`config.mk`:
```
export PLATFORM = ihp-sg13g2
export DESIGN_NAME = multdiv_sequencer
export DESIGN_NICKNAME = d
export VERILOG_FILES = /design/src/rtl/multdiv_sequencer.sv
export SDC_FILE = /design/constraint.sdc
export NUM_CORES = 1
export LEC_CHECK = 0
export ABC_AREA = 1
export BUFFER_PORTS_ARGS = -buffer_cell sg13g2_buf_1
export CORE_ASPECT_RATIO = 1.1
export CORE_MARGIN = 25
export CORE_UTILIZATION = 51
export DETAILED_ROUTE_END_ITERATION = 7
export GPL_ROUTABILITY_DRIVEN = 1
export PLACE_DENSITY_LB_ADDON = 0.2
export SLEW_MARGIN = 20
export SYNTH_ARGS = -nofsm -noshare
export SYNTH_HDL_FRONTEND = slang
export SYNTH_SLANG_ARGS = --single-unit
```
`constraint.sdc`:
```
create_clock -name clock -period 3.62 [get_ports clock]
set_input_delay 0.724 -clock clock [delete_from_list [all_inputs] [get_ports clock]]
set_output_delay 0.724 -clock clock [all_outputs]
set_load 0.01 [all_outputs]
```
`src/rtl/multdiv_sequencer.sv`:
```
// rtl/multdiv_sequencer.sv - iterative 32-step multiply/divide controller with pipeline stall
module multdiv_sequencer #(
    parameter int WIDTH = 32
) (
    input  logic             clock,
    input  logic             reset,
    input  logic             start,
    input  logic             is_div,
    input  logic             flush,
    input  logic [WIDTH-1:0] operand_a,
    input  logic [WIDTH-1:0] operand_b,
    input  logic [4:0]       rd_in,
    output logic             stall,
    output logic             result_valid,
    output logic [WIDTH-1:0] result,
    output logic [4:0]       rd_out,
    output logic             exception,
    output logic             busy
);

    localparam int CW = $clog2(WIDTH);

    typedef enum logic [1:0] {S_IDLE, S_RUN, S_DONE} state_t;

    state_t           state_q, state_d;
    logic [CW-1:0]    count_q, count_d;
    logic             is_div_q, is_div_d;
    logic             neg_q, neg_d;
    logic             div_ovf_q, div_ovf_d;
    logic [WIDTH-1:0] hi_q, hi_d;
    logic [WIDTH-1:0] lo_q, lo_d;
    logic [WIDTH-1:0] b_mag_q, b_mag_d;
    logic [WIDTH-1:0] result_q, result_d;
    logic [4:0]       rd_q, rd_d;
    logic             exc_q, exc_d;

    logic [WIDTH-1:0]   a_mag, b_mag;
    logic [WIDTH:0]     mul_sum, div_shift, div_diff;
    logic [WIDTH-1:0]   step_hi, step_lo;
    logic [2*WIDTH-1:0] prod, prod_s;
    logic [WIDTH-1:0]   quot_s;
    logic               mul_ovf;

    // Next-state logic: operand capture, one shift-add / subtract-shift step per RUN cycle, sign fix-up on the last step
    always_comb begin
        state_d   = state_q;
        count_d   = count_q;
        is_div_d  = is_div_q;
        neg_d     = neg_q;
        div_ovf_d = div_ovf_q;
        hi_d      = hi_q;
        lo_d      = lo_q;
        b_mag_d   = b_mag_q;
        result_d  = result_q;
        rd_d      = rd_q;
        exc_d     = exc_q;

        a_mag = operand_a[WIDTH-1] ? -operand_a : operand_a;
        b_mag = operand_b[WIDTH-1] ? -operand_b : operand_b;

        // Multiply keeps {hi,lo} as the partial product with the multiplier shifting out of lo;
        // divide keeps hi as the partial remainder and lo as dividend bits turning into quotient bits.
        mul_sum   = {1'b0, hi_q} + (lo_q[0] ? {1'b0, b_mag_q} : '0);
        div_shift = {hi_q, lo_q[WIDTH-1]};
        div_diff  = div_shift - {1'b0, b_mag_q};
        if (is_div_q) begin
            if (!div_diff[WIDTH]) begin
                step_hi = div_diff[WIDTH-1:0];
                step_lo = {lo_q[WIDTH-2:0], 1'b1};
            end else begin
                step_hi = div_shift[WIDTH-1:0];
                step_lo = {lo_q[WIDTH-2:0], 1'b0};
            end
        end else begin
            step_hi = mul_sum[WIDTH:1];
            step_lo = {mul_sum[0], lo_q[WIDTH-1:1]};
        end

        prod    = {step_hi, step_lo};
        prod_s  = neg_q ? -prod : prod;
        quot_s  = neg_q ? -step_lo : step_lo;
        mul_ovf = (prod_s[2*WIDTH-1:WIDTH] != {WIDTH{prod_s[WIDTH-1]}});

        case (state_q)
            S_IDLE: begin
                if (start && !flush) begin
                    is_div_d  = is_div;
                    neg_d     = operand_a[WIDTH-1] ^ operand_b[WIDTH-1];
                    div_ovf_d = is_div && (operand_a == {1'b1, {(WIDTH-1){1'b0}}}) && (operand_b == '1);
                    rd_d      = rd_in;
                    count_d   = '0;
                    b_mag_d   = b_mag;
                    hi_d      = '0;
                    lo_d      = a_mag;
                    if (is_div && (operand_b == '0)) begin
                        state_d  = S_DONE;
                        result_d = '0;
                        exc_d    = 1'b1;
                    end else begin
                        state_d = S_RUN;
                    end
                end
            end
            S_RUN: begin
                hi_d    = step_hi;
                lo_d    = step_lo;
                count_d = count_q + CW'(1);
                if (count_q == CW'(WIDTH-1)) begin
                    state_d  = S_DONE;
                    result_d = is_div_q ? quot_s : prod_s[WIDTH-1:0];
                    exc_d    = is_div_q ? div_ovf_q : mul_ovf;
                end
            end
            S_DONE:  state_d = S_IDLE;
            default: state_d = S_IDLE;
        endcase

        if (flush) state_d = S_IDLE;
    end

    // State and datapath registers with synchronous reset
    always_ff @(posedge clock) begin
        if (reset) begin
            state_q   <= S_IDLE;
            count_q   <= '0;
            is_div_q  <= 1'b0;
            neg_q     <= 1'b0;
            div_ovf_q <= 1'b0;
            hi_q      <= '0;
            lo_q      <= '0;
            b_mag_q   <= '0;
            result_q  <= '0;
            rd_q      <= '0;
            exc_q     <= 1'b0;
        end else begin
            state_q   <= state_d;
            count_q   <= count_d;
            is_div_q  <= is_div_d;
            neg_q     <= neg_d;
            div_ovf_q <= div_ovf_d;
            hi_q      <= hi_d;
            lo_q      <= lo_d;
            b_mag_q   <= b_mag_d;
            result_q  <= result_d;
            rd_q      <= rd_d;
            exc_q     <= exc_d;
        end
    end

    // Stall rises combinationally in the accepting cycle and drops in DONE so the pipeline advances
    always_comb begin
        stall        = ((state_q == S_IDLE) && start && !flush) || (state_q == S_RUN);
        result_valid = (state_q == S_DONE) && !flush;
        busy         = (state_q != S_IDLE);
        result       = result_q;
        rd_out       = rd_q;
        exception    = exc_q;
    end

endmodule

```
# Word level (Yosys, flattened, before mapping)
# Index checks and enable logic that the tools add are counted.
[classes]
add_sub_neg = 7
n_eq_ne = 9
n_mux = 29
bitwise = 1
n_reduce_logical = 18
[ops]
columns = ["cell", "n"]
rows = [
  ["32-bit two-way mux", 13],
  ["32-bit one-hot mux with 2 select lines", 3],
  ["32-bit negation", 3],
  ["32-bit equality test, second input constant", 2],
  ["64-bit two-way mux", 1],
  ["64-bit negation", 1],
  ["32-bit by 32-bit adder with 33-bit output", 1],
  ["33-bit by 32-bit subtractor with 33-bit output", 1],
  ["32-bit zero test", 1],
  ["32-bit inequality test", 1],
  ["5-bit one-hot mux with 2 select lines", 1],
  ["1-bit logical AND", 7],
  ["2-bit two-way mux", 3],
  ["2-bit inequality test, second input constant", 3],
  ["2-bit AND reduction", 3],
  ["5-bit by 1-bit adder with 5-bit output, second input constant", 1],
  ["5-bit equality test, second input constant", 1],
  ["1-bit two-way mux", 5],
  ["5-bit two-way mux", 1],
  ["2-bit one-hot mux with 2 select lines", 1],
  ["4-bit AND reduction", 1],
  ["2-bit nonzero test", 2],
  ["2-bit by 1-bit equality test with 1-bit output, second input constant", 1],
  ["2-bit equality test, second input constant", 1],
  ["other kinds (6)", 6],
]
[totals]
ff_bits = 144
input_bits = 74
out_inout_bits = 41
elab_cells = 75

# Logic depth before layout (Yosys ltp)
# Gate-level depths: netlist of run 1.
[depth]
word_depth = 9
depth_mapped = 57
depth_no_buf = 54

# Least setup slack after synthesis of run 1
# Ideal clock, no wire load.
[synth_path]
path_kind = "input-to-reg"
from = "in operand_b[1]"
to = "reg result_q[24] (netlist: result[24])"
setup_time_ns = 0.126
arrival_ns = 3.485
t_required_ns = 3.494
path_slack_ns = 0.009
cell_stages = 38
path_buffers = 3
cell_sequence = "inv_1 > nand3b_1 > nor2_1 > inv_1 > nor3_2 > inv_1 > nor3_2 > nand2b_1 > nor2_2 > inv_1 > nor3_2 > nand3_1 > nor2_1 > inv_1 > nor3_2 > nand2_1 > nor2_1 > inv_1 > [... 2 more ...] > nor3_2 > nand2b_1 > nor2_1 > inv_1 > nor2_1 > inv_1 > nor3_2 > nand2_1 > nor3_2 > nand4_1 > nand2_1 > nand3_1 > buf_4 > nor2_2 > buf_8 > buf_4 > nand2_1 > a21oi_1"
[synth_rtl]
columns = ["element", "line", "text"]
rows = [
  ["from (decl)", "11", "input logic [WIDTH-1:0] operand_b,"],
  ["to (signal assigned)", "144", "result_q <= result_d;"],
  ["to (decl)", "33", "logic [WIDTH-1:0] result_q, result_d;"],
]

# Worst setup path in the final report of run 1
[layout_path]
from = "in operand_b[0]"
to = "reg b_mag_q[5]"
[layout_via]
elab_chain_len = 2
[layout_lines]
columns = ["element", "line", "text"]
rows = [
  ["32-bit negation", "59", "b_mag = operand_b[WIDTH-1] ? -operand_b : operand_b;"],
  ["32-bit two-way mux", "59", ""],
  ["to (signal assigned)", "143", "b_mag_q <= b_mag_d;"],
  ["to (decl)", "32", "logic [WIDTH-1:0] b_mag_q, b_mag_d;"],
]
# Every way passes these cells.
# A chain may end at the register's enable or synchronous reset.

==> results of run 1 <==
==> Yosys cell counts <==
library cell  instances  area share (%)
buf_2                 8            0.29
nand2_1             376              11
a22oi_1              37             1.6
nor2_1              245             7.0
nand2_2              76             3.3
a21oi_2               6            0.34
xnor2_1              78             4.5
a21o_1               12            0.60
xor2_1               24             1.4
a21oi_1             279              10
tiehi                 1           0.029
buf_8                28             2.6
and3_1                2            0.10
mux2_1                1           0.071
nor2_2               14            0.60
nor2b_2               3            0.15
o21ai_1             152             5.4
nand4_1              17            0.73
nor2b_1              39             1.4
nand3b_1             12            0.60
or2_1                 3            0.11
nand2b_2              2            0.11
buf_4                 8            0.46
inv_4                 4            0.17
nand3_1             144             5.1
a221oi_1              3            0.17
nor3_2               10            0.64
buf_1                85             2.4
dfrbpq_1            144              28
inv_8                 2            0.14
nor4_1                5            0.21
inv_1               237             5.1
and2_1                3            0.11
nand2b_1             51             1.8
inv_2                15            0.43
nor3_1               48             1.7
buf_16               12             2.1
==> final cells by class <==
type	count	area, um2	share of cell area (%)
tie cells	144	1050	3.08
repair buffers	886	7280	21.4
clock inverters	16	87.1	0.256
flip-flops and latches	144	7060	20.8
inverters	258	1550	4.58
clock buffers	49	1500	4.43
multi-input cells	1642	15400	45.4
==> routing by layer <==
layer / up-vias / global-route usage (%) / wire length (um)
Metal1: 8919 / - / -
Metal4: 19 / 1.03 / 7260
Metal2: 8073 / 30.8 / 36100
Metal5: - / 0 / 56
Metal3: 906 / 17.1 / 28200
==> power by group <==
part | internal (W) | switching [W] | total, W
clock network | 0.00132 | 0.000673 | 0.00200
logic | 0.000417 | 0.000595 | 0.00101
registers | 0.00222 | 0.0000313 | 0.00225
==> logic make-up after synthesis <==
logic type	synth area share (%)
xor+xnor	5.83
simple gates	34.4
buf+inv	13.7
flops	27.8
mux	0.0715
other cells	0.0286
compound gates	18.1
==> stage by stage <==
step	setup slack (ns)	total power [W]	utilization, %	setup TNS (ns)	std cells
2_1_floorplan	0.00863	0.00281	-	0	2329
3_3_place_gp	-0.617	0.00302	59.3	-20.87	2802
5_1_grt	-1.06	0.00547	69.4	-21.91	3139
3_5_place_dp	-0.712	0.00304	59.3	-24.56	2802
4_1_cts	-0.449	0.00513	66.7	-1.83	3099
6_report	-0.783	0.00526	69.4	-10.96	3139
==> worst register-to-register path: cells and delay by family, from the launching register on <==
kind | cells | stage delay, ns
compound gates | 4 | 0.42
xor+xnor | 1 | 0.14
buf+inv | 5 | 0.54
flops | 1 | 0.23
simple gates | 42 | 2.91
==> how the worst max path moves through the flow <==
stage                              start                 endpoint  slack [ns]  depth (start not counted)
floorplan                   operand_b[1]  result[24]$_SDFFE_PP0P_       0.009                         38
global placement            operand_b[1]   result[1]$_SDFFE_PP0P_       -0.62                         37
detailed placement          operand_b[1]   result[1]$_SDFFE_PP0P_       -0.71                         37
CTS                 hi_q[0]$_SDFFE_PP0P_   exception$_SDFFE_PP0P_       -0.45                         50
global route        hi_q[0]$_SDFFE_PP0P_   exception$_SDFFE_PP0P_       -1.06                         55
finish                      operand_b[0]  b_mag_q[5]$_SDFFE_PP0P_       -0.78                         54
==> state kept, by name, indices dropped and copies added, names as in the netlist <==
name / flops
count_q: 5
lo_q: 32
rd_out: 5
exception: 1
b_mag_q: 32
div_ovf_q: 1
result: 32
hi_q: 32
state_q: 2
is_div_q: 1
neg_q: 1
==> timing repair <==
action / 4_1_cts / 5_1_grt
gates cloned: 0 / 0
setup buffers: 232 / 109
endpoints found under the setup margin: 34 / 57
resized for setup: 66 / 195
pin swaps: 30 / 97
==> metrics.yaml, run 1 <==
worst_setup_path:
  cpMostUsedCell: "buf_1"
  crit_buf_inv: 48
  criticalPathCategory: "input port to flip-flop"
  r2r_cells: 52
  worst_setup_path_start_kind: "input port"
  cp_top_family: "buffers and inverters"
  cp.arrival_ns: 4.65
  r2r_end: "exception$_SDFFE_PP0P_"
  r2r_slack_ns: -0.73
  cpPeakStageDelay_ns: 0.14
  r2r-start: "hi_q[0]$_SDFFE_PP0P_"
  cp.required_ns: 3.87
  path_max_fanout: 2
  cp-end-kind: "flip-flop"
  crit_slowest_cell: "nand3b_1"
grt:
  grt_pass1_vias: 16500
  grt_max_degree: 17
  grt_pass1_wl_um: 106000
  antenna_found_initial: 0
  grt_overflow: 0
  track_usage_pct: 11.8
clock_tree:
  clkSinkCount: 144
  cts_hold_buf: 0
  htreeDepth: 5
  clk_pin_slew_ns: 0.03
  cts_root_buf: "buf_8"
  clockBufferDepth: 3
  clk-insertion-delay-late_ns: 0.38
  cts_tree: "done"
  cts_buffers: 49
synth:
  yosys_warnings: 1
  synth.distinct_cells: 37
  ys_seq_area_share_pct: 27.8
  yosys_register_bits: 144
  syn_avg_cell_area_um2: 11.6
  synth.cell_area_um2: 25400
  syn_inst: 2186
floorplanning:
  initial_core_util_pct: 51.9
  fp.dieArea_um2: 74600
  fp.dieH_um: 284
  io_pins: 115
  rows: 61
  coreArea_um2: 48900
  die_width_um: 263
  n_tap_cell: 0
placement:
  post_dp_cell_area_um2: 29000
  dp_hpwl_um: 51400
  numPortBuffers: 114
  place_congestion: 0.589
sta:
  setup_slack_ns: -0.783
  fin_crit_sh_pct: 122
  max_freq_ghz: 0.227
  setup_violations: 36
  final_hold_viol_count: 0
  slew_headroom_pct: 74.7
  period_needed_ns: 4.40
  slew_viol_final: 0
  tightest_slew_ns: 0.634
  fin_skew_ns: 0.0123
  rsz0062_at_grt: "true"
  hold-worst-slack_ns: 0.288
  drv_fanout: 1
final_layout:
  fin_nets: 3199
  area_growth_pct: 33.7
  final_cell_mix: "buf_1, nand2_1, a21oi_1"
  final_area_um2: 34000
  drive_gt1_share_pct: 13.2
  diodes: 0
  final_common_cell: "buf_1"
  fillers: 2551
worst_hold_path:
  hp-start: "rd_out[4]$_SDFFE_PP0P_"
  hp-class: "flip-flop to flip-flop"
  worstHoldEndpoint: "rd_out[4]$_SDFFE_PP0P_"
  whs_path_depth: 2
detailed_routing:
  drc: 0
  wl_per_cell_um: 22.8
  viasPerCell: 5.71
  first_pass_iters: 5
  drt-initial-drc-count: 1343
  totalWireLength_um: 71700
  antenna_left: 0
  route.vias.total: 17900
power:
  vdd_ir_drop_max_mv: 4.98
  p_per_area_nw_per_um2: 155
  p_leak_nw: 1130
outcome:
  outcome: "finished, violations left"
  violations: "fanout limit, setup timing"
flow_run:
  max_cap_violations: 0
No activity file was read; power rests on OpenSTA's default activity.
==> run 2: changes to the inputs <==
--- a/config.mk
+++ b/config.mk
@@ -12,7 +12,7 @@
 export CORE_UTILIZATION = 51
 export DETAILED_ROUTE_END_ITERATION = 7
 export GPL_ROUTABILITY_DRIVEN = 1
-export PLACE_DENSITY_LB_ADDON = 0.2
+export PLACE_DENSITY = 0.72
 export SLEW_MARGIN = 20
 export SYNTH_ARGS = -nofsm -noshare
 export SYNTH_HDL_FRONTEND = slang
==> metrics.yaml, run 2 (synthesized netlist as in run 1, its figures left out) <==
outcome:
  outcome: "finished, violations left"
  violations: "fanout limit, setup timing"
clock_tree:
  cts_hold_buf: 0  # unchanged
  clkSinkCount: 144  # unchanged
  cts_buffers: 49  # unchanged
  clockBufferDepth: 3  # unchanged
  cts_tree: "done"
  cts_root_buf: "buf_8"
  clk-insertion-delay-late_ns: 0.38  # about the same
  htreeDepth: 5  # unchanged
  clk_pin_slew_ns: 0.03  # about the same
detailed_routing:
  viasPerCell: 6.02  # +5.5%
  antenna_left: 0  # unchanged
  first_pass_iters: 5  # unchanged
  totalWireLength_um: 81700  # +14%
  drc: 0  # unchanged
  wl_per_cell_um: 25.4  # +11%
  route.vias.total: 19400  # +8.1%
  dr_wl_metal3_um: 29600  # +4.7%
  wl_metal2_um: 38600  # +6.9%
  drt-initial-drc-count: 1891  # +41%
  wl_metal4_um: 13300  # +84%
sta:
  max_freq_ghz: 0.206  # -9.2%
  rsz0062_at_grt: "true"
  setup_slack_ns: -1.23  # -0.449 ns
  slew_viol_final: 0  # unchanged
  final_hold_viol_count: 0  # unchanged
  tightest_slew_ns: 0.492  # -0.142 ns
  fin_crit_sh_pct: 134  # +12 points
  drv_fanout: 1  # unchanged
  fin_skew_ns: 0.0111  # -0.00117 ns
  slew_headroom_pct: 80.4  # +5.7 points
  period_needed_ns: 4.85  # +0.449 ns
  setup_violations: 47  # +31%
placement:
  dp_hpwl_um: 51400  # -0.14%
  dp_slack_ns: -0.709  # +0.00322 ns
  place_congestion: 0.561  # -4.7%
  dp_cells: 2750  # -1.9%
  numPortBuffers: 114  # unchanged
power:
  vdd_ir_drop_max_mv: 3.60  # -28%
  p_leak_nw: 1110  # -2.1%
  p_per_area_nw_per_um2: 150  # -3.2%
final_layout:
  drive_gt1_share_pct: 13.9  # +0.71 points
  diodes: 0  # unchanged
  fin_nets: 3277  # +2.4%
  final_cell_mix: "buf_1, nand2_1, a21oi_1"
  final_common_cell: "buf_1"
  fin_cells: 3217  # +2.5%
  fillers: 2475  # -3.0%
  area_growth_pct: 36.3
worst_hold_path:
  hp-class: "flip-flop to flip-flop"
floorplanning:
  die_width_um: 263  # unchanged
  fp.dieH_um: 284  # unchanged
  coreArea_um2: 48900  # unchanged
  n_tap_cell: 0  # unchanged
  io_pins: 115  # unchanged
  fp.dieArea_um2: 74600  # unchanged
  initial_core_util_pct: 51.9  # unchanged
  rows: 61  # unchanged
flow_run:
  max_cap_violations: 0  # unchanged
grt:
  grt_max_degree: 17  # unchanged
  grt_pass1_wl_um: 115000  # +9.1%
  track_usage_pct: 13.0  # +1.2 points
  grt_pass1_vias: 17500  # +6.4%
  antenna_found_initial: 0  # unchanged
  grt_overflow: 0  # unchanged
worst_setup_path:
  cp.arrival_ns: 5.08  # +0.43 ns
  worst_setup_path_start_kind: "input port"
  cp-end-kind: "flip-flop"
  criticalPathCategory: "input port to flip-flop"
  path_max_fanout: 2  # unchanged
  cpMostUsedCell: "buf_1"
  cp.required_ns: 3.85  # -0.02 ns
  cpPeakStageDelay_ns: 0.15  # about the same
  crit_slowest_cell: "a21oi_1"
-- run 2: cell types whose count changed in the layout (fill, tap and decap cells not counted), sizes merged --
| cell | change |
|---|---|
| buf | +78 |
-- run 2: routing by layer --
metal   global-route usage, %  share of wire (%)
Metal5                      0               0.19
Metal3                   17.4                 36
Metal2                   33.3                 47
Metal4                   3.62                 16
-- run 2: timing repair --
action                                  CTS  global route
endpoints found under the setup margin   35            71
setup buffers                           353           229
resized for setup                        86           207
pin swaps                                36            81
-- run 2: power breakdown --
part | internal [W] | switching (W)
combinational | 0.000364 | 0.000596
clock | 0.00132 | 0.000652
sequential | 0.00222 | 0.0000328
total | 0.00391 | 0.00128
-- run 2: cell type report --
| cell class | instances | area [um2] | share of cell area (%) |
|---|---|---|---|
| Sequential cell | 144 | 7070 | 20.4 |
| Clock inverter | 16 | 87.1 | 0.252 |
| Tie cell | 144 | 1050 | 3.02 |
| Timing Repair Buffer | 964 | 7970 | 23.0 |
| Inverter | 258 | 1530 | 4.43 |
| Multi-Input combinational cell | 1642 | 15400 | 44.5 |
| Clock buffer | 49 | 1500 | 4.34 |
-- run 2: metrics by stage --
step	hold slack [ns]	cell area (um2)	total power [W]	utilization (%)	TNS, ns
floorplan	0.282	26400	0.00281	-	0
global placement	0.275	28700	0.00302	58.6	-20.13
detailed placement	0.282	28700	0.00303	58.6	-24.08
CTS	0.289	33300	0.00504	68.0	-1.38
global route	0.299	34600	0.00536	70.8	-42.96
finish	0.289	34600	0.00519	70.8	-30.75
-- run 2: critical path, delay by kind of cell --
kind            cells  cell delay, ns
buf+inv            50            3.86
compound gates      1            0.15
simple gates        2            0.17
xor+xnor            1            0.13
-- run 2: path summary, 6_finish.rpt --
path | slack, ns | from | cells past startpoint | end
worst max-delay path | -1.23 | operand_b[2] | 54 | b_mag_q[3]$_SDFFE_PP0P_
worst min-delay path | 0.29 | rd_out[3]$_SDFFE_PP0P_ | 2 | rd_out[3]$_SDFFE_PP0P_
worst min register to register | 0.29 | rd_out[3]$_SDFFE_PP0P_ | 2 | rd_out[3]$_SDFFE_PP0P_
worst max register to register | -0.88 | hi_q[0]$_SDFFE_PP0P_ | 55 | exception$_SDFFE_PP0P_
==> run 3: changes to the inputs <==
--- a/config.mk
+++ b/config.mk
@@ -7,12 +7,14 @@
 export LEC_CHECK = 0
 export ABC_AREA = 1
 export BUFFER_PORTS_ARGS = -buffer_cell sg13g2_buf_1
+export CELL_PAD_IN_SITES_DETAIL_PLACEMENT = 0
+export CELL_PAD_IN_SITES_GLOBAL_PLACEMENT = 2
 export CORE_ASPECT_RATIO = 1.1
 export CORE_MARGIN = 25
-export CORE_UTILIZATION = 51
+export CORE_UTILIZATION = 38
 export DETAILED_ROUTE_END_ITERATION = 7
 export GPL_ROUTABILITY_DRIVEN = 1
-export PLACE_DENSITY = 0.72
+export PLACE_DENSITY_LB_ADDON = 0.1
 export SLEW_MARGIN = 20
 export SYNTH_ARGS = -nofsm -noshare
 export SYNTH_HDL_FRONTEND = slang
==> constraint.sdc (replaced) <==
create_clock -name clock -period 5.57 [get_ports clock]
set_input_delay 1.114 -clock clock [delete_from_list [all_inputs] [get_ports clock]]
set_output_delay 1.114 -clock clock [all_outputs]
set_load 0.01 [all_outputs]
==> metrics.yaml, run 3 (synthesized netlist as in run 1, its figures left out) <==
outcome:
  outcome: "finished, violations left"
  violations: "fanout limit"
clock_tree:
  cts_tree: "done"
  cts_setup_buffers: 0  # -100%
  clockBufferDepth: 3  # unchanged
  postCtsResizedCells: 0  # -100%
  cts_root_buf: "buf_8"
  clk-insertion-delay-late_ns: 0.39  # about the same
  cts_hold_buf: 0  # unchanged
  htreeDepth: 5  # unchanged
  clk_pin_slew_ns: 0.02  # about the same
  clkSinkCount: 144  # unchanged
  cts_buffers: 49  # unchanged
sta:
  rsz0062_at_grt: "false"
  slew_headroom_pct: 73.8  # -6.6 points
  fin_crit_sh_pct: 86.3
  setup_violations: 0  # -100%
  final_hold_viol_count: 0  # unchanged
  slew_viol_final: 0  # unchanged
  drv_fanout: 1  # unchanged
  max_freq_ghz: 0.208
  tns_ns: 0  # +30.75 ns
  fin_skew_ns: 0.0170  # +0.00590 ns
  hold-worst-slack_ns: 0.284  # -0.00559 ns
  tightest_slew_ns: 0.657  # +0.165 ns
  period_needed_ns: 4.81
placement:
  place_congestion: 0.501  # -11%
  numPortBuffers: 114  # unchanged
  dp_hpwl_um: 53100  # +3.4%
detailed_routing:
  antenna_left: 0  # unchanged
  wl_per_cell_um: 25.6  # +0.64%
  drt-initial-drc-count: 671  # -65%
  first_pass_iters: 7  # +2
  drc: 0  # unchanged
  viasPerCell: 5.69  # -5.5%
  route.vias.total: 14200  # -27%
  totalWireLength_um: 63700  # -22%
final_layout:
  fillers: 4441  # +79%
  regArea_um2: 7050  # -0.18%
  final_common_cell: "nand2_1"
  finish.utilization_pct: 42.1  # -29 points
  drive_gt1_share_pct: 7.30  # -6.6 points
  multi_input_area_um2: 14800  # -3.7%
  diodes: 0  # unchanged
  final_cell_mix: "nand2_1, a21oi_1, inv_1"
  fin_nets: 2554  # -22%
  area_growth_pct: 9.33
floorplanning:
  coreArea_um2: 66000  # +35%
  die_width_um: 296  # +13%
  rows: 71  # +16%
  fp.dieArea_um2: 95200  # +28%
  io_pins: 115  # unchanged
  fp.dieH_um: 321  # +13%
  initial_core_util_pct: 38.5  # -13 points
  n_tap_cell: 0  # unchanged
flow_run:
  max_cap_violations: 0  # unchanged
grt:
  use_metal3_pct: 13.3  # -4.1 points
  grt_overflow: 0  # unchanged
  globalRoutemetal2Util_pct: 23.0  # -10 points
  grt_pass1_vias: 14300  # -18%
  track_usage_pct: 8.82  # -4.2 points
  antenna_found_initial: 0  # unchanged
  grt_pass1_wl_um: 98000  # -15%
  grt_max_degree: 17  # unchanged
  top_usage_layer: "Metal2"
  metal4_usage_pct: 0  # -3.6 points
worst_setup_path:
  worst_setup_path_start_kind: "input port"
  cp.arrival_ns: 5.07  # about the same
  r2r_cells: 49  # -11%
  cp.required_ns: 5.83  # +1.98 ns
  crit_buf_inv: 12  # -76%
  cp-end-kind: "flip-flop"
  cp_top_family: "simple AND/OR/NAND/NOR gates"
  path_depth: 38  # -30%
  cpMostUsedCell: "inv_1"
  path_max_fanout: 8  # +6
  criticalPathCategory: "input port to flip-flop"
  cpPeakStageDelay_ns: 0.20  # +0.05 ns
  crit_slowest_cell: "buf_1"
power:
  vdd_ir_drop_max_mv: 4.95  # +37%
  p_per_area_nw_per_um2: 115  # -23%
  p_leak_nw: 2450  # +120%
worst_hold_path:
  hp-class: "flip-flop to flip-flop"
  whs_path_depth: 2  # unchanged
==> run 3: cell count changes in the layout (fill, tap and decap cells not counted), sizes merged <==
| cell | change |
|---|---|
| buf | -723 |
==> run 3: power by group <==
part           switching, W  total, W  internal, W
combinational      0.000308  0.000460     0.000151
clock              0.000412   0.00128     0.000861
sequential        0.0000206   0.00146      0.00144
total              0.000741   0.00320      0.00245
==> run 3: final timing paths <==
path | start | end | slack (ns)
setup / recovery | operand_b[0] | result[2]$_SDFFE_PP0P_ | 0.76
hold reg to reg | rd_out[2]$_SDFFE_PP0P_ | rd_out[2]$_SDFFE_PP0P_ | 0.28
hold / removal | rd_out[2]$_SDFFE_PP0P_ | rd_out[2]$_SDFFE_PP0P_ | 0.28
setup reg to reg | hi_q[0]$_SDFFE_PP0P_ | exception$_SDFFE_PP0P_ | 0.88
==> run 3: through the flow <==
stage                     power, W  setup slack [ns]  std cells  area (um2)
after floorplan            0.00183              1.57       2329       26400
after global placement     0.00193             0.400       2429       26200
after detailed placement   0.00193             0.370       2429       26200
after CTS                  0.00322             0.798       2494       27800
after global routing       0.00334             0.188       2494       27800
final                      0.00320             0.762       2494       27800
==> run 3: layer usage <==
layer | vias to the layer above | wire (um)
Metal1 | 7602 | -
Metal4 | 0 | 1570
Metal3 | 232 | 26500
Metal5 | - | 0
Metal2 | 6347 | 35700
==> run 3: final cells by class <==
class	count	area share [%]
Multi-Input combinational cell	1642	53.5
Sequential cell	144	25.4
Timing Repair Buffer	241	6.31
Clock buffer	49	5.42
Inverter	258	5.33
Tie cell	144	3.76
Clock inverter	16	0.314
==> run 3: worst min-delay path: stages, from the launching register on <==
cell      delay, ns
dfrbpq_1       0.17
inv_1          0.03
a21oi_1        0.05
